==> src/rtl/apb_input_capture.sv <==
// -----------------------------------------------------------------------------
// apb_input_capture
//
// APB slave that observes CHANNELS asynchronous 8-bit input ports. Each port
// passes through a SYNC_STAGES-deep synchroniser. The synchronised value is
// compared against the previous cycle's value to detect changes. Each change
// sets a sticky per-channel CHANGED flag. Changes on one selected channel are
// also recorded in a DEPTH-entry capture FIFO.
//
// Register map (5-bit byte address):
//   0x00+c LIVE[c]  RO   synchronised value of channel c (0 if c >= CHANNELS)
//   0x08   CTRL     RW   [0] cap_en, [3:1] cap_sel, [4] irq_en
//   0x09   STATUS   RO   [0] empty, [1] full, [2] overflow, [7:4] count (sat. 15)
//   0x0A   FIFO     RO   head entry; reading pops it (reads 0 when empty)
//   0x0B   CHANGED  RW1C sticky change flags, one bit per channel
//   0x0C   FLUSH    WO   any write empties the FIFO and clears overflow
//
// Ports:
//   PCLK     clock (single domain)
//   PRESET   synchronous active-high reset
//   PSEL, PENABLE, PWRITE, PADDR, PWDATA   APB request
//   PRDATA   read data, combinational from PADDR while PSEL=1, else 0
//   PREADY   always 1 (zero wait states)
//   INREG    asynchronous inputs, channel c on bits [8c+7:8c]
//   IRQ      level interrupt from registered state
// -----------------------------------------------------------------------------
module apb_input_capture #(
  parameter int CHANNELS    = 2,
  parameter int SYNC_STAGES = 2,
  parameter int DEPTH       = 4
) (
  input  logic                  PCLK,
  input  logic                  PRESET,
  input  logic                  PSEL,
  input  logic [4:0]            PADDR,
  input  logic                  PENABLE,
  input  logic                  PWRITE,
  input  logic [7:0]            PWDATA,
  output logic [7:0]            PRDATA,
  output logic                  PREADY,
  input  logic [8*CHANNELS-1:0] INREG,
  output logic                  IRQ
);

  localparam int PW = $clog2(DEPTH);
  localparam int CW = PW + 1;
  localparam logic [CW-1:0] DEPTH_C    = CW'(DEPTH);
  localparam logic [3:0]    CH_LIMIT   = 4'(CHANNELS);

  localparam logic [4:0] ADDR_CTRL    = 5'h08;
  localparam logic [4:0] ADDR_STATUS  = 5'h09;
  localparam logic [4:0] ADDR_FIFO    = 5'h0A;
  localparam logic [4:0] ADDR_CHANGED = 5'h0B;
  localparam logic [4:0] ADDR_FLUSH   = 5'h0C;

  // ---------------------------------------------------------------------------
  // Synchroniser and previous-value registers
  // ---------------------------------------------------------------------------
  logic [8*CHANNELS-1:0] sync_q [SYNC_STAGES];
  logic [8*CHANNELS-1:0] sync_out;
  logic [8*CHANNELS-1:0] prev_q;

  assign sync_out = sync_q[SYNC_STAGES-1];

  // NOTE: sequential state is assigned with non-blocking (<=) so every flop
  // samples the pre-edge value of its source; blocking here would collapse
  // the synchroniser chain into a single stage.
  always_ff @(posedge PCLK) begin
    if (PRESET) begin
      for (int s = 0; s < SYNC_STAGES; s++) sync_q[s] <= '0;
      prev_q <= '0;
    end else begin
      sync_q[0] <= INREG;
      for (int s = 1; s < SYNC_STAGES; s++) sync_q[s] <= sync_q[s-1];
      prev_q <= sync_out;
    end
  end

  // Per-channel views padded to 8 channels so that a 3-bit selector or
  // address can index them without range issues; unused slots are zero.
  logic [7:0] sync_ch [8];
  logic [7:0] change_vec;

  // NOTE: every always_comb output gets a default before any conditional
  // assignment, otherwise a path that skips it infers a latch.
  always_comb begin
    for (int c = 0; c < 8; c++) begin
      sync_ch[c]    = 8'h00;
      change_vec[c] = 1'b0;
    end
    for (int c = 0; c < CHANNELS; c++) begin
      sync_ch[c]    = sync_out[8*c +: 8];
      change_vec[c] = (sync_out[8*c +: 8] != prev_q[8*c +: 8]);
    end
  end

  // ---------------------------------------------------------------------------
  // APB decode
  // ---------------------------------------------------------------------------
  logic access, wr_en, rd_en;

  assign access = PSEL & PENABLE;
  assign wr_en  = access & PWRITE;
  assign rd_en  = access & ~PWRITE;

  // ---------------------------------------------------------------------------
  // CTRL and CHANGED
  // ---------------------------------------------------------------------------
  logic [4:0] ctrl_q, ctrl_d;
  logic [7:0] changed_q, changed_d;
  logic [7:0] w1c_mask;
  logic       cap_en, irq_en;
  logic [2:0] cap_sel;

  assign cap_en  = ctrl_q[0];
  assign cap_sel = ctrl_q[3:1];
  assign irq_en  = ctrl_q[4];

  always_comb begin
    ctrl_d   = ctrl_q;
    w1c_mask = 8'h00;
    if (wr_en && (PADDR == ADDR_CTRL)) ctrl_d = PWDATA[4:0];
    if (wr_en && (PADDR == ADDR_CHANGED)) w1c_mask = PWDATA;
    // A new event is OR-ed in after the clear so a same-cycle set wins.
    changed_d = (changed_q & ~w1c_mask) | change_vec;
  end

  always_ff @(posedge PCLK) begin
    if (PRESET) begin
      ctrl_q    <= '0;
      changed_q <= '0;
    end else begin
      ctrl_q    <= ctrl_d;
      changed_q <= changed_d;
    end
  end

  // ---------------------------------------------------------------------------
  // Capture FIFO
  // ---------------------------------------------------------------------------
  logic [7:0]    fifo_mem_q [DEPTH];
  logic [PW-1:0] wr_ptr_q, wr_ptr_d;
  logic [PW-1:0] rd_ptr_q, rd_ptr_d;
  logic [CW-1:0] count_q, count_d;
  logic          ovf_q, ovf_d;
  logic          fifo_empty, fifo_full;
  logic          push_req, pop_req, flush;
  logic          do_push, do_pop;
  logic [7:0]    push_data;

  assign fifo_empty = (count_q == '0);
  assign fifo_full  = (count_q == DEPTH_C);

  assign push_req  = cap_en && ({1'b0, cap_sel} < CH_LIMIT) && change_vec[cap_sel];
  assign push_data = sync_ch[cap_sel];
  assign pop_req   = rd_en && (PADDR == ADDR_FIFO) && !fifo_empty;
  assign flush     = wr_en && (PADDR == ADDR_FLUSH);

  always_comb begin
    wr_ptr_d = wr_ptr_q;
    rd_ptr_d = rd_ptr_q;
    count_d  = count_q;
    ovf_d    = ovf_q;
    do_push  = 1'b0;
    do_pop   = 1'b0;
    if (flush) begin
      // Flush takes priority over any same-cycle push or pop.
      wr_ptr_d = '0;
      rd_ptr_d = '0;
      count_d  = '0;
      ovf_d    = 1'b0;
    end else begin
      do_pop  = pop_req;
      // A pop in the same cycle frees the slot a full FIFO needs.
      do_push = push_req && (!fifo_full || pop_req);
      if (push_req && fifo_full && !pop_req) ovf_d = 1'b1;
      if (do_push) wr_ptr_d = wr_ptr_q + PW'(1);
      if (do_pop)  rd_ptr_d = rd_ptr_q + PW'(1);
      case ({do_push, do_pop})
        2'b10:   count_d = count_q + CW'(1);
        2'b01:   count_d = count_q - CW'(1);
        default: count_d = count_q;
      endcase
    end
  end

  always_ff @(posedge PCLK) begin
    if (PRESET) begin
      wr_ptr_q <= '0;
      rd_ptr_q <= '0;
      count_q  <= '0;
      ovf_q    <= 1'b0;
    end else begin
      wr_ptr_q <= wr_ptr_d;
      rd_ptr_q <= rd_ptr_d;
      count_q  <= count_d;
      ovf_q    <= ovf_d;
    end
  end

  // NOTE: the storage array has no reset; the pointers and count define
  // which entries are valid, so clearing the data would only cost logic.
  always_ff @(posedge PCLK) begin
    if (do_push) fifo_mem_q[wr_ptr_q] <= push_data;
  end

  // ---------------------------------------------------------------------------
  // Read mux and outputs
  // ---------------------------------------------------------------------------
  logic [7:0] count_ext;
  logic [3:0] count_nib;
  logic [7:0] status;
  logic [7:0] fifo_head;
  logic [7:0] rdata;

  // A 16-deep full FIFO has count 16, which saturates to 15 in the nibble.
  assign count_ext = 8'(count_q);
  assign count_nib = (count_ext > 8'd15) ? 4'hF : count_ext[3:0];
  assign status    = {count_nib, 1'b0, ovf_q, fifo_full, fifo_empty};
  assign fifo_head = fifo_empty ? 8'h00 : fifo_mem_q[rd_ptr_q];

  always_comb begin
    rdata = 8'h00;
    if (PSEL) begin
      if (PADDR[4:3] == 2'b00) begin
        rdata = sync_ch[PADDR[2:0]];
      end else begin
        case (PADDR)
          ADDR_CTRL:    rdata = {3'b000, ctrl_q};
          ADDR_STATUS:  rdata = status;
          ADDR_FIFO:    rdata = fifo_head;
          ADDR_CHANGED: rdata = changed_q;
          default:      rdata = 8'h00;
        endcase
      end
    end
  end

  assign PRDATA = rdata;
  assign PREADY = 1'b1;
  assign IRQ    = irq_en & (!fifo_empty | ovf_q | (changed_q != 8'h00));

endmodule

==> config.mk <==
export PLATFORM = asap7
export DESIGN_NAME = apb_input_capture
export DESIGN_NICKNAME = d
export VERILOG_FILES = /design/src/rtl/apb_input_capture.sv
export SDC_FILE = /design/constraint.sdc
export NUM_CORES = 1
export LEC_CHECK = 0
export ABC_CLOCK_PERIOD_IN_PS = 620
export CORE_MARGIN = 1
export CORE_UTILIZATION = 57
export CORNER = BC
export DETAILED_ROUTE_END_ITERATION = 6
export DONT_BUFFER_PORTS = 1
export HOLD_SLACK_MARGIN = 3.0
export PLACE_DENSITY = 0.81
export SLEW_MARGIN = 20
export SYNTH_ARGS = -nofsm -noshare
export SYNTH_HDL_FRONTEND = slang
export SYNTH_SLANG_ARGS = --single-unit
==> constraint.sdc <==
# times in ps, capacitances in fF
create_clock -name PCLK -period 620 [get_ports PCLK]
set_input_delay 186 -clock PCLK [delete_from_list [all_inputs] [get_ports PCLK]]
set_output_delay 186 -clock PCLK [all_outputs]
set_load 1 [all_outputs]
Yosys cells after proc, flatten, opt, wreduce, memory -nomap -nowiden --
Memory sizes are Yosys's and may differ from the RTL's. A register that Yosys moved wholly into a read port is not among the register bits. Index checks and enable logic that the tools add are counted.
Storage, ports and cells: bits in registers 37, memories kept 2, bits in writable memories 64, logic and storage cells 86, output and inout port bits 10
Operators by class: bitwise gates (word level) 14, equal/unequal tests 10, add/subtract/negate cells 4, magnitude comparators 5, reductions and logical operators 19, muxes and demuxes 25
Memory list:
- fifo_mem_q | depth 4, width 8, rd ports 1, clocked after memory_dff 1, wr ports 1, RTL line 141 | logic [7:0] fifo_mem_q [DEPTH];
- sync_q | depth 2, width 16, rd ports 2, clocked after memory_dff 0, wr ports 2, RTL line 59 | logic [8*CHANNELS-1:0] sync_q [SYNC_STAGES];
Operators by type and width (number):
- $mux 8 | 8
- $bmux 8 s3 | 2
- $mux 16 | 2
- $pmux 8 s4 | 1
- $eq 5x4->1 const B | 5
- $ne 8x8->1 | 2
- $logic_and 1x1->1 | 10
- $and 8x8->8 | 1
- $ge 4x4->1 const B | 2
- $not 3->4 | 2
- $not 8->8 | 1
- $or 8x2->8 | 1
- $reduce_bool 8->1 | 1
- $mux 1 | 7
- $pmux 3 s2 | 1
- $add 2x1->2 const B | 2
- $and 1x1->1 | 4
- $gt 3x4->1 const B | 1
- $lt 3x4->1 const B | 1
- $mux 2 | 2
- $mux 4 | 1
- $or 1x1->1 | 4
- $add 3x1->3 const B | 1
- $bmux 1 s3 | 1
- other kinds (12) | 14

Longest topological paths before layout --
Gate-level depths: netlist of the first run.
depth after elaboration 9, mapped depth 8, mapped depth without buffers 6

Worst setup path after synthesis of the first run --
Ideal clock, no wire load.
path kind in2out, from input PADDR[0], to output PRDATA[2], required time 434.0 ps, data arrival time 317.9 ps, cell stages on the path 6, path buffers 1, slack 116.1 ps, cell sequence BUFx2 OR5x1 NOR2x1 OA21x2 OR4x1 AND2x2
Between the ends: cells in the longest elaborated chain, start to end 6
Ends and longest elaborated chain:
- start: declaration | RTL line 35 | input logic [4:0] PADDR,
- $not 3->4 (not written as such) | RTL line 226 | rdata = sync_ch[PADDR[2:0]];
- $bmux 8 s3 | RTL line 226
- $mux 8 (not written as such) (2 in series) | RTL line 226
- $mux 8 * | RTL line 225 | if (PADDR[4:3] == 2'b00) begin
- $mux 8 * | RTL line 224 | if (PSEL) begin
- end: declaration | RTL line 39 | output logic [7:0] PRDATA,
Every way passes the cells marked *; elsewhere a longest branch is shown, timed or not. The select of a mux whose other input is x is not followed.

Worst setup path after layout of the first run --
from input PADDR[1], to output PRDATA[4]
The elaborated chain is that of the path after synthesis.

==> results of run 1 <==
registers in the layout, indices dropped and copies added (netlist names), named ones only:
register,cells
changed_q,8
count_q,3
ctrl_q,5
fifo_mem_q,32
ovf_q,1
prev_q,16
rd_ptr_q,2
sync_q,32
wr_ptr_q,2
path summary, 6_finish.rpt:
kind / startpoint / endpoint / slack [ps] / depth (start not counted)
min: sync_q[0][8] / sync_q[0][24] / 31 / 1
min reg2reg: sync_q[0][8] / sync_q[0][24] / 31 / 1
max: PADDR[1] / PRDATA[4] / 119 / 6
max reg2reg: ctrl_q[1] / fifo_mem_q[2][1] / 349 / 6
cell families (layout without fill, tap and decap cells):
kind of cell | count (synthesis) | in the layout | share of synthesized area [%]
and+or+nand+nor | 183 | 183 | 24.4
other | 1 | 1 | 0.0641
DFF | 103 | 103 | 44.0
xor gates and xnor gates | 18 | 18 | 4.23
buffers and inverters | 86 | 72 | 7.18
AOI/OAI and AO/OA | 126 | 126 | 20.1
worst max-delay path, stage by stage:
cell,delay (ps)
INVx1,7
OR5x1,44
NOR2x1,27
OA21x2,21
OR4x1,11
AND2x2,16
where the power goes:
part,total [W],internal (W),switching [W]
Sequential,0.000264,0.000258,0.00000627
Clock,0.000178,0.0000846,0.0000930
Combinational,0.0000295,0.0000168,0.0000127
routing by layer:
| layer | up-vias | wire (um) | global-route usage (%) |
|---|---|---|---|
| M7 | - | 0 | 0 |
| M6 | 0 | 0 | 0 |
| M5 | 0 | 43 | 2.50 |
| M4 | 50 | 107 | 2.66 |
| M3 | 256 | 599 | 18.5 |
| M2 | 2237 | 425 | 18.9 |
| M1 | 1695 | - | - |
area by class of cell:
class / instances / area, um2 / share of cell area, %
Clock buffer: 11 / 1.79 / 2.54
Clock inverter: 4 / 0.700 / 0.990
Inverter: 57 / 2.51 / 3.55
Multi-Input combinational cell: 327 / 33.3 / 47.1
Sequential cell: 103 / 30.0 / 42.5
Tap cell: 80 / 2.33 / 3.30
Tie cell: 1 / 0.0437 / 0.0619
cell usage in the layout, fill, tap and decap left out, drive strengths merged:
master	count
BUF	11
OAI22	7
OA21	34
INV	60
CKINVDC	1
OR4	6
OR3	23
TIEHI	1
AND3	25
AO21	37
AND4	9
OR5	1
AO32	3
AO222	1
AOI21	5
AND2	26
XOR2	1
AND5	1
NOR3	3
DFFHQN	103
NAND2	34
OAI21	2
OA211	31
OR2	2
NOR2	53
AOI211	6
XNOR2	17
per-stage QoR:
stage | instances | area [um2] | worst slack [ps] | total power (W) | hold slack [ps]
2_1_floorplan | 517 | 68.2 | 116 | 0.000305 | 29.9
3_3_place_gp | 568 | 68.2 | 124 | 0.000302 | 30.2
3_5_place_dp | 568 | 68.2 | 122 | 0.000303 | 31.5
4_1_cts | 583 | 70.7 | 122 | 0.000470 | 31.3
5_1_grt | 583 | 70.7 | 117 | 0.000479 | 32.2
6_report | 583 | 70.7 | 119 | 0.000471 | 31.3
==> results.cfg, run 1 <==
[global_route]
grt.overflow.total = 0
first_global_vias = 3976
grt_use_total_pct = 8.73
grt_max_degree = 43
grt_pass1_wl_mm = 1.88

[route]
vias_per_cell = 7.27
ant_nets = 0
drt-total-wl_mm = 1.18
drt_pre_antenna_iters = 4
drc = 0
wl_per_cell_um = 2.02
vias = 4238
first_iter_violations = 143

[logic_synthesis]
synth_top_area_share_pct = 44.0
netlist_area_um2 = 68.2
syn_inst = 517
async_flop_share_pct = 0
post_synth.cell_area_avg_um2 = 0.132
yosys_warnings = 1
synth_flop_cell = DFFHQNx1
synth_fp_nets = 551
synthTopCellsByCount = DFFHQNx1 (103), INVx1 (56), NOR2x1 (51), AO21x1 (37)
synth.most_common_cell = DFFHQNx1
ys_types = 31
yosysTopAreaCell = DFFHQNx1
synth.area.top_cells = DFFHQNx1 (44%), NOR2x1 (6.5%), OA211x2 (5.3%)
ys_seq_area_share_pct = 44.0
synth_seq_cells = 103

[sta]
clock_skew_ps = 4.14
setup-violations-final = 0
max_freq_mhz = 2000
worstMarginPinSlew_ps = 208
rsz0062_at_grt = no
finalSetupTns_ps = 0
finalCriticalPeriod_ps = 501
max-slew-margin-rel_pct = 35.2
layout_worst_path_cycle_share_pct = 80.7
drv_slew = 0
hold_violations = 0

[finish]
nets = 533
antenna_cells = 0
syn_to_final_growth_pct = 3.57
final_util_pct = 60.0
drive_above_1_share_pct = 26.0
fillers = 597

[placed_design]
place.gp.congestion = 0.586
port_buffers = 0
place_hpwl_um = 885

[floorplan]
io_pins = 44
die_x_um = 12.9
die-area_um2 = 167
rows = 40
die_height_um = 12.9
design.core.area_um2 = 118
initial_utilization_pct = 57.9

[setup_path]
crit_type = in2out
cp-start-kind = input pin
worstPathArrival_ps = 315
worstPathMaxFanout = 7
critPathCaptureType = output port
cp_data_required_time_ps = 434

[cts]
numClockSinks = 103
clk_path_buf_depth = 2
cts_buffers = 9
cts_tree = done
clk_latency_ps = 51
h-tree-depth = 3
cts_resized = 0
path_clk_slew_ps = 24
clockRootBuffer = BUFx4
cts-hold-fix-buffers = 0
post-cts-setup-buffers = 0

[outcome]
status = completed

[job]
drv_cap = 0

[pwr]
power.density_nw_per_um2 = 6660
ir_drop_mv = 3.97
leakagePower_nw = 45.0

[worst_hold_path]
hp-class = reg2reg
Note: power is estimated with default switching activity, not from simulation.
==> run 2: changes to the inputs <==
--- a/config.mk
+++ b/config.mk
@@ -5,14 +5,15 @@
 export SDC_FILE = /design/constraint.sdc
 export NUM_CORES = 1
 export LEC_CHECK = 0
-export ABC_CLOCK_PERIOD_IN_PS = 620
+export ABC_AREA = 1
+export ABC_CLOCK_PERIOD_IN_PS = 410
 export CORE_MARGIN = 1
 export CORE_UTILIZATION = 57
 export CORNER = BC
 export DETAILED_ROUTE_END_ITERATION = 6
 export DONT_BUFFER_PORTS = 1
 export HOLD_SLACK_MARGIN = 3.0
-export PLACE_DENSITY = 0.81
+export PLACE_DENSITY = 0.84
 export SLEW_MARGIN = 20
 export SYNTH_ARGS = -nofsm -noshare
 export SYNTH_HDL_FRONTEND = slang
==> constraint.sdc (replaced) <==
# times in ps, capacitances in fF
create_clock -name PCLK -period 410 [get_ports PCLK]
set_input_delay 123 -clock PCLK [delete_from_list [all_inputs] [get_ports PCLK]]
set_output_delay 123 -clock PCLK [all_outputs]
set_load 1 [all_outputs]
==> results.cfg, run 2 <==
[outcome]
status = completed

[setup_path]
critPathMostFrequentCell = AO21x1
critPathCaptureType = output port
critPathMaxStageDelay_ps = 60
cp-start-kind = register
crit_buf_inv = 1
cp_data_required_time_ps = 287
worstPathArrival_ps = 249
crit_family = compound AO/OA/AOI/OAI gates
path_cells = INVx1 -> AO21x1 -> AO21x1 -> AO21x1 -> OA21x2 -> OR3x1 -> AOI21x1
slowest_stage = DFFHQNx1
crit_type = reg2out
worstPathMaxFanout = 9

[placed_design]
place.gp.congestion = 0.615
place_hpwl_um = 932
place_ws_ps = 45.3
port_buffers = 0
dp.cells = 583

[route]
first_iter_violations = 97
drc = 0
wl_per_cell_um = 2.00
vias = 4278
vias_per_cell = 7.14
ant_nets = 0
drt-total-wl_mm = 1.20
drt_pre_antenna_iters = 4

[worst_hold_path]
hp-class = reg2reg

[cts]
cts-hold-fix-buffers = 0
cts_resized = 0
clk_path_buf_depth = 2
h-tree-depth = 3
cts_tree = done
path_clk_slew_ps = 24
post-cts-setup-buffers = 0
clk_latency_ps = 52
cts_buffers = 9
clockRootBuffer = BUFx4
numClockSinks = 103

[floorplan]
rows = 40
die_x_um = 13.1
initial_utilization_pct = 59.0
io_pins = 44
die-area_um2 = 172
design.core.area_um2 = 120
die_height_um = 13.1

[logic_synthesis]
yosysTopAreaCell = DFFHQNx1
synth.area.top_cells = DFFHQNx1 (43%), AO21x1 (11%), NOR2x1 (7.4%)
synth_flop_cell = DFFHQNx1
ys_seq_area_share_pct = 42.6
ys_types = 36
yosys_warnings = 1
post_synth.cell_area_avg_um2 = 0.136
synth_seq_cells = 103
synthTopCellsByCount = DFFHQNx1 (103), AO21x1 (89), NOR2x1 (60), INVx1 (52), OAI21x1 (37)
syn_inst = 520
async_flop_share_pct = 0
synth_fp_nets = 554
synth_top_area_share_pct = 42.6
netlist_area_um2 = 70.6
synth.most_common_cell = DFFHQNx1

[pwr]
p_int_w = 0.000519
switching_power_w = 0.000191
leakagePower_nw = 44.4
power.density_nw_per_um2 = 9620
seqPwrFrac_pct = 57.5
clockPowerShare_pct = 32.2
pwr-share-comb_pct = 10.3
ir_drop_mv = 4.26
sw_frac_of_total_pct = 26.9

[sta]
hold_violations = 0
drv_slew = 0
layout_setup_ws_ps = 38.2
max_freq_mhz = 2690
rsz0062_at_grt = no
finalCriticalPeriod_ps = 372
layout_worst_path_cycle_share_pct = 90.7
worstMarginPinSlew_ps = 122
setup-violations-final = 0
finalSetupTns_ps = 0
max-slew-margin-rel_pct = 61.8
fin_worst_hold_slack_ps = 31.4
clock_skew_ps = 4.71

[global_route]
grt_use_total_pct = 8.58
grt.overflow.total = 0
grt_max_degree = 41
grt_pass1_wl_mm = 1.91
first_global_vias = 3925

[finish]
multiInputGateArea_um2 = 36.5
fillers = 577
antenna_cells = 0
syn_to_final_growth_pct = 4.71
final_common_cell = DFFHQNx1
post_layout_nonfiller_instances = 599
drive_above_1_share_pct = 17.9
mostFrequentLayoutCells = DFFHQNx1 (103), AO21x1 (89), NOR2x1 (60), INVx1 (52), OAI21x1 (37)
top_regs = fifo_mem_q (32), sync_q (32), prev_q (16)
final_util_pct = 61.8
seq_area_um2 = 30.0
nets = 548

[job]
drv_cap = 0
## run 2: changes by cell type in the layout (fill, tap and decap cells not counted), sizes merged, moves of 9 or more
cell,change
AO21,+52
OAI21,+35
OA21,-26
OA211,-22
OR3,-22
AND3,-14
AOI21,+10
XOR2,+10
AO22,+9
## run 2: worst reg2reg max path: stages, from the launching register on
cell,delay [ps]
DFFHQNx1,67
INVx1,46
NAND3x1,43
NAND3x2,22
NOR2x2,50
NAND2x2,52
OAI21x1,18
## run 2: cell families after synthesis
kind of cell	share of synthesized area, %
buf+inv	5.64
flops	42.6
simple gates	19.6
compound gates	26.1
other cells	0.0620
xor+xnor	6.01
## run 2: power groups by stage
stage          registers [W]  logic (W)  clock network [W]
2_1_floorplan       0.000422  0.0000723                  0
3_3_place_gp        0.000424  0.0000721                  0
3_5_place_dp        0.000424  0.0000729                  0
4_1_cts             0.000409  0.0000731           0.000231
5_1_grt             0.000410  0.0000761           0.000243
6_report            0.000409  0.0000733           0.000229
## run 2: layout make-up
type	instances	share of cell area (%)
Clock buffer	10	1.56
Clock inverter	6	1.76
Inverter	53	3.18
Multi-Input combinational cell	344	49.4
Sequential cell	103	40.6
Tap cell	80	3.16
Tie cell	1	0.0592
Timing Repair Buffer	2	0.237
## run 2: worst paths after layout
path,start,endpoint,slack [ps],depth (start not counted)
max,register,PRDATA[7],38,7
min,sync_q[0][14],sync_q[0][30],31,1
max reg2reg,ctrl_q[1],fifo_mem_q[2][1],101,6
min reg2reg,sync_q[0][14],sync_q[0][30],31,1
## run 2: stage by stage
step	area (um2)	total power (W)
2_1_floorplan	70.6	0.000494
3_3_place_gp	71.5	0.000496
5_1_grt	73.9	0.000730
4_1_cts	73.9	0.000712
3_5_place_dp	71.5	0.000497
6_report	73.9	0.000711
## run 2: metal layers
layer | vias to the layer above | wire length, um | GRT usage [%]
M1 | 1709 | - | -
M2 | 2256 | 451 | 19.0
M6 | 0 | 0 | 0
M4 | 42 | 129 | 3.44
M3 | 271 | 579 | 16.5
M5 | 0 | 36 | 3.05
M7 | - | 0 | 0
==> run 3: changes to the inputs <==
--- a/config.mk
+++ b/config.mk
@@ -12,8 +12,10 @@
 export CORNER = BC
 export DETAILED_ROUTE_END_ITERATION = 6
 export DONT_BUFFER_PORTS = 1
+export GPL_TIMING_DRIVEN = 0
 export HOLD_SLACK_MARGIN = 3.0
 export PLACE_DENSITY = 0.84
+export SKIP_CTS_REPAIR_TIMING = 1
 export SLEW_MARGIN = 20
 export SYNTH_ARGS = -nofsm -noshare
 export SYNTH_HDL_FRONTEND = slang
==> results.cfg, run 3 (same netlist as run 2, synthesis figures left out) <==
[finish]
syn_to_final_growth_pct = 7.15
fillers = 588
final_common_cell = DFFHQNx1
post_layout_nonfiller_instances = 616
drive_above_1_share_pct = 20.5
antenna_cells = 0
top_regs = fifo_mem_q (32), sync_q (32), prev_q (16)
nets = 565
mostFrequentLayoutCells = DFFHQNx1 (103), AO21x1 (89), NOR2x1 (60), INVx1 (52), OAI21x1 (37)

[job]
drv_cap = 0

[route]
first_iter_violations = 42
vias_per_cell = 7.11
drt_pre_antenna_iters = 4
drc = 0
ant_nets = 0
vias = 4377
wl_m4_um = 127
wl_m2_um = 440
wl_m3_um = 637
drt-total-wl_mm = 1.24
wl_per_cell_um = 2.00

[placed_design]
place.gp.congestion = 0.552
port_buffers = 0
place_hpwl_um = 979
dp.cells = 600

[floorplan]
io_pins = 44
die-area_um2 = 172
design.core.area_um2 = 120
die_height_um = 13.1
initial_utilization_pct = 59.0
rows = 40
die_x_um = 13.1

[setup_path]
cp-start-kind = input pin
reg2reg_depth = 10
worstPathArrival_ps = 245
crit_start = PADDR[1]
critPathCaptureType = output port
worstPathMaxFanout = 5
rrSetupSlack_ps = 154
endpoint = PRDATA[2]
crit_type = in2out
r2r-end = fifo_mem_q[3][4]
rr_startpoint = sync_q[0][20]
cp_data_required_time_ps = 287

[global_route]
use_m3_pct = 18.1
grt_max_degree = 20
use_m2_pct = 19.2
use_m4_pct = 3.16
top_usage_layer = M2
grt_use_total_pct = 8.88
grt.overflow.total = 0
first_global_vias = 4110
grt_pass1_wl_mm = 1.98

[sta]
worstMarginPinSlew_ps = 64.9
setup-violations-final = 0
rsz0062_at_grt = no
drv_slew = 0
clock_skew_ps = 3.87
layout_worst_path_cycle_share_pct = 89.7
hold_violations = 0
finalSetupTns_ps = 0
finalCriticalPeriod_ps = 368
max_freq_mhz = 2720
max-slew-margin-rel_pct = 79.7

[worst_hold_path]
hp-class = reg2reg

[pwr]
leakagePower_nw = 46.3
ir_drop_mv = 4.71
power.density_nw_per_um2 = 9780
fin_total_pwr_w = 0.000739

[cts]
path_clk_slew_ps = 23
cts_buffers = 9
clockRootBuffer = BUFx4
cts_tree = done
clk_latency_ps = 52
h-tree-depth = 3
clk_path_buf_depth = 2
numClockSinks = 103

[outcome]
status = completed
-- run 3: worst min-delay path by stage --
| stage | from | to | slack [ps] | cells after the start |
|---|---|---|---|---|
| 5_1_grt | sync_q[0][6] | sync_q[0][22] | 34 | 1 |
| 3_5_place_dp | sync_q[0][14] | sync_q[0][30] | 31 | 1 |
| 6_report | sync_q[0][6] | sync_q[0][22] | 32 | 1 |
| 2_1_floorplan | sync_q[0][14] | sync_q[0][30] | 30 | 1 |
| 4_1_cts | sync_q[0][6] | sync_q[0][22] | 32 | 1 |
| 3_3_place_gp | sync_q[0][14] | sync_q[0][30] | 30 | 1 |
-- run 3: routing by layer --
layer | up-vias | share of wire (%)
M1 | 1745 | -
M2 | 2364 | 36
M3 | 240 | 52
M4 | 28 | 10
M5 | 0 | 2.3
M6 | 0 | 0
M7 | - | 0
-- run 3: worst max-delay path, cell delays in order --
cell and delay [ps]:
INVx1 10, OR4x2 34, NOR2x1 15, INVx1 18, OA21x2 20, AND3x1 12
AOI21x1 11
-- run 3: power by group --
part           internal [W]  total (W)  switching (W)  leakage (nW)
combinational     0.0000400  0.0000785      0.0000384          28.8
clock              0.000105   0.000251       0.000146          1.78
sequential         0.000396   0.000409      0.0000131          15.7
-- run 3: cell type report --
| class | instances | area (um2) | area share (%) |
|---|---|---|---|
| Clock buffer | 11 | 1.47 | 1.95 |
| Tie cell | 1 | 0.0437 | 0.0578 |
| Sequential cell | 103 | 30.0 | 39.7 |
| Inverter | 53 | 2.35 | 3.10 |
| Multi-Input combinational cell | 344 | 36.5 | 48.3 |
| Buffer | 19 | 1.63 | 2.16 |
| Clock inverter | 5 | 1.24 | 1.64 |
| Tap cell | 80 | 2.33 | 3.08 |
-- run 3: stage by stage --
step           util, %  cell area [um2]  hold WS [ps]  setup WS (ps)
4_1_cts           63.3             75.6          31.6           44.4
2_1_floorplan        -             70.6          29.9           54.4
5_1_grt           63.3             75.6          33.5           37.9
6_report          63.3             75.6          31.7           42.1
3_3_place_gp      61.0             72.9          30.2           45.7
3_5_place_dp      61.0             72.9          31.3           44.4
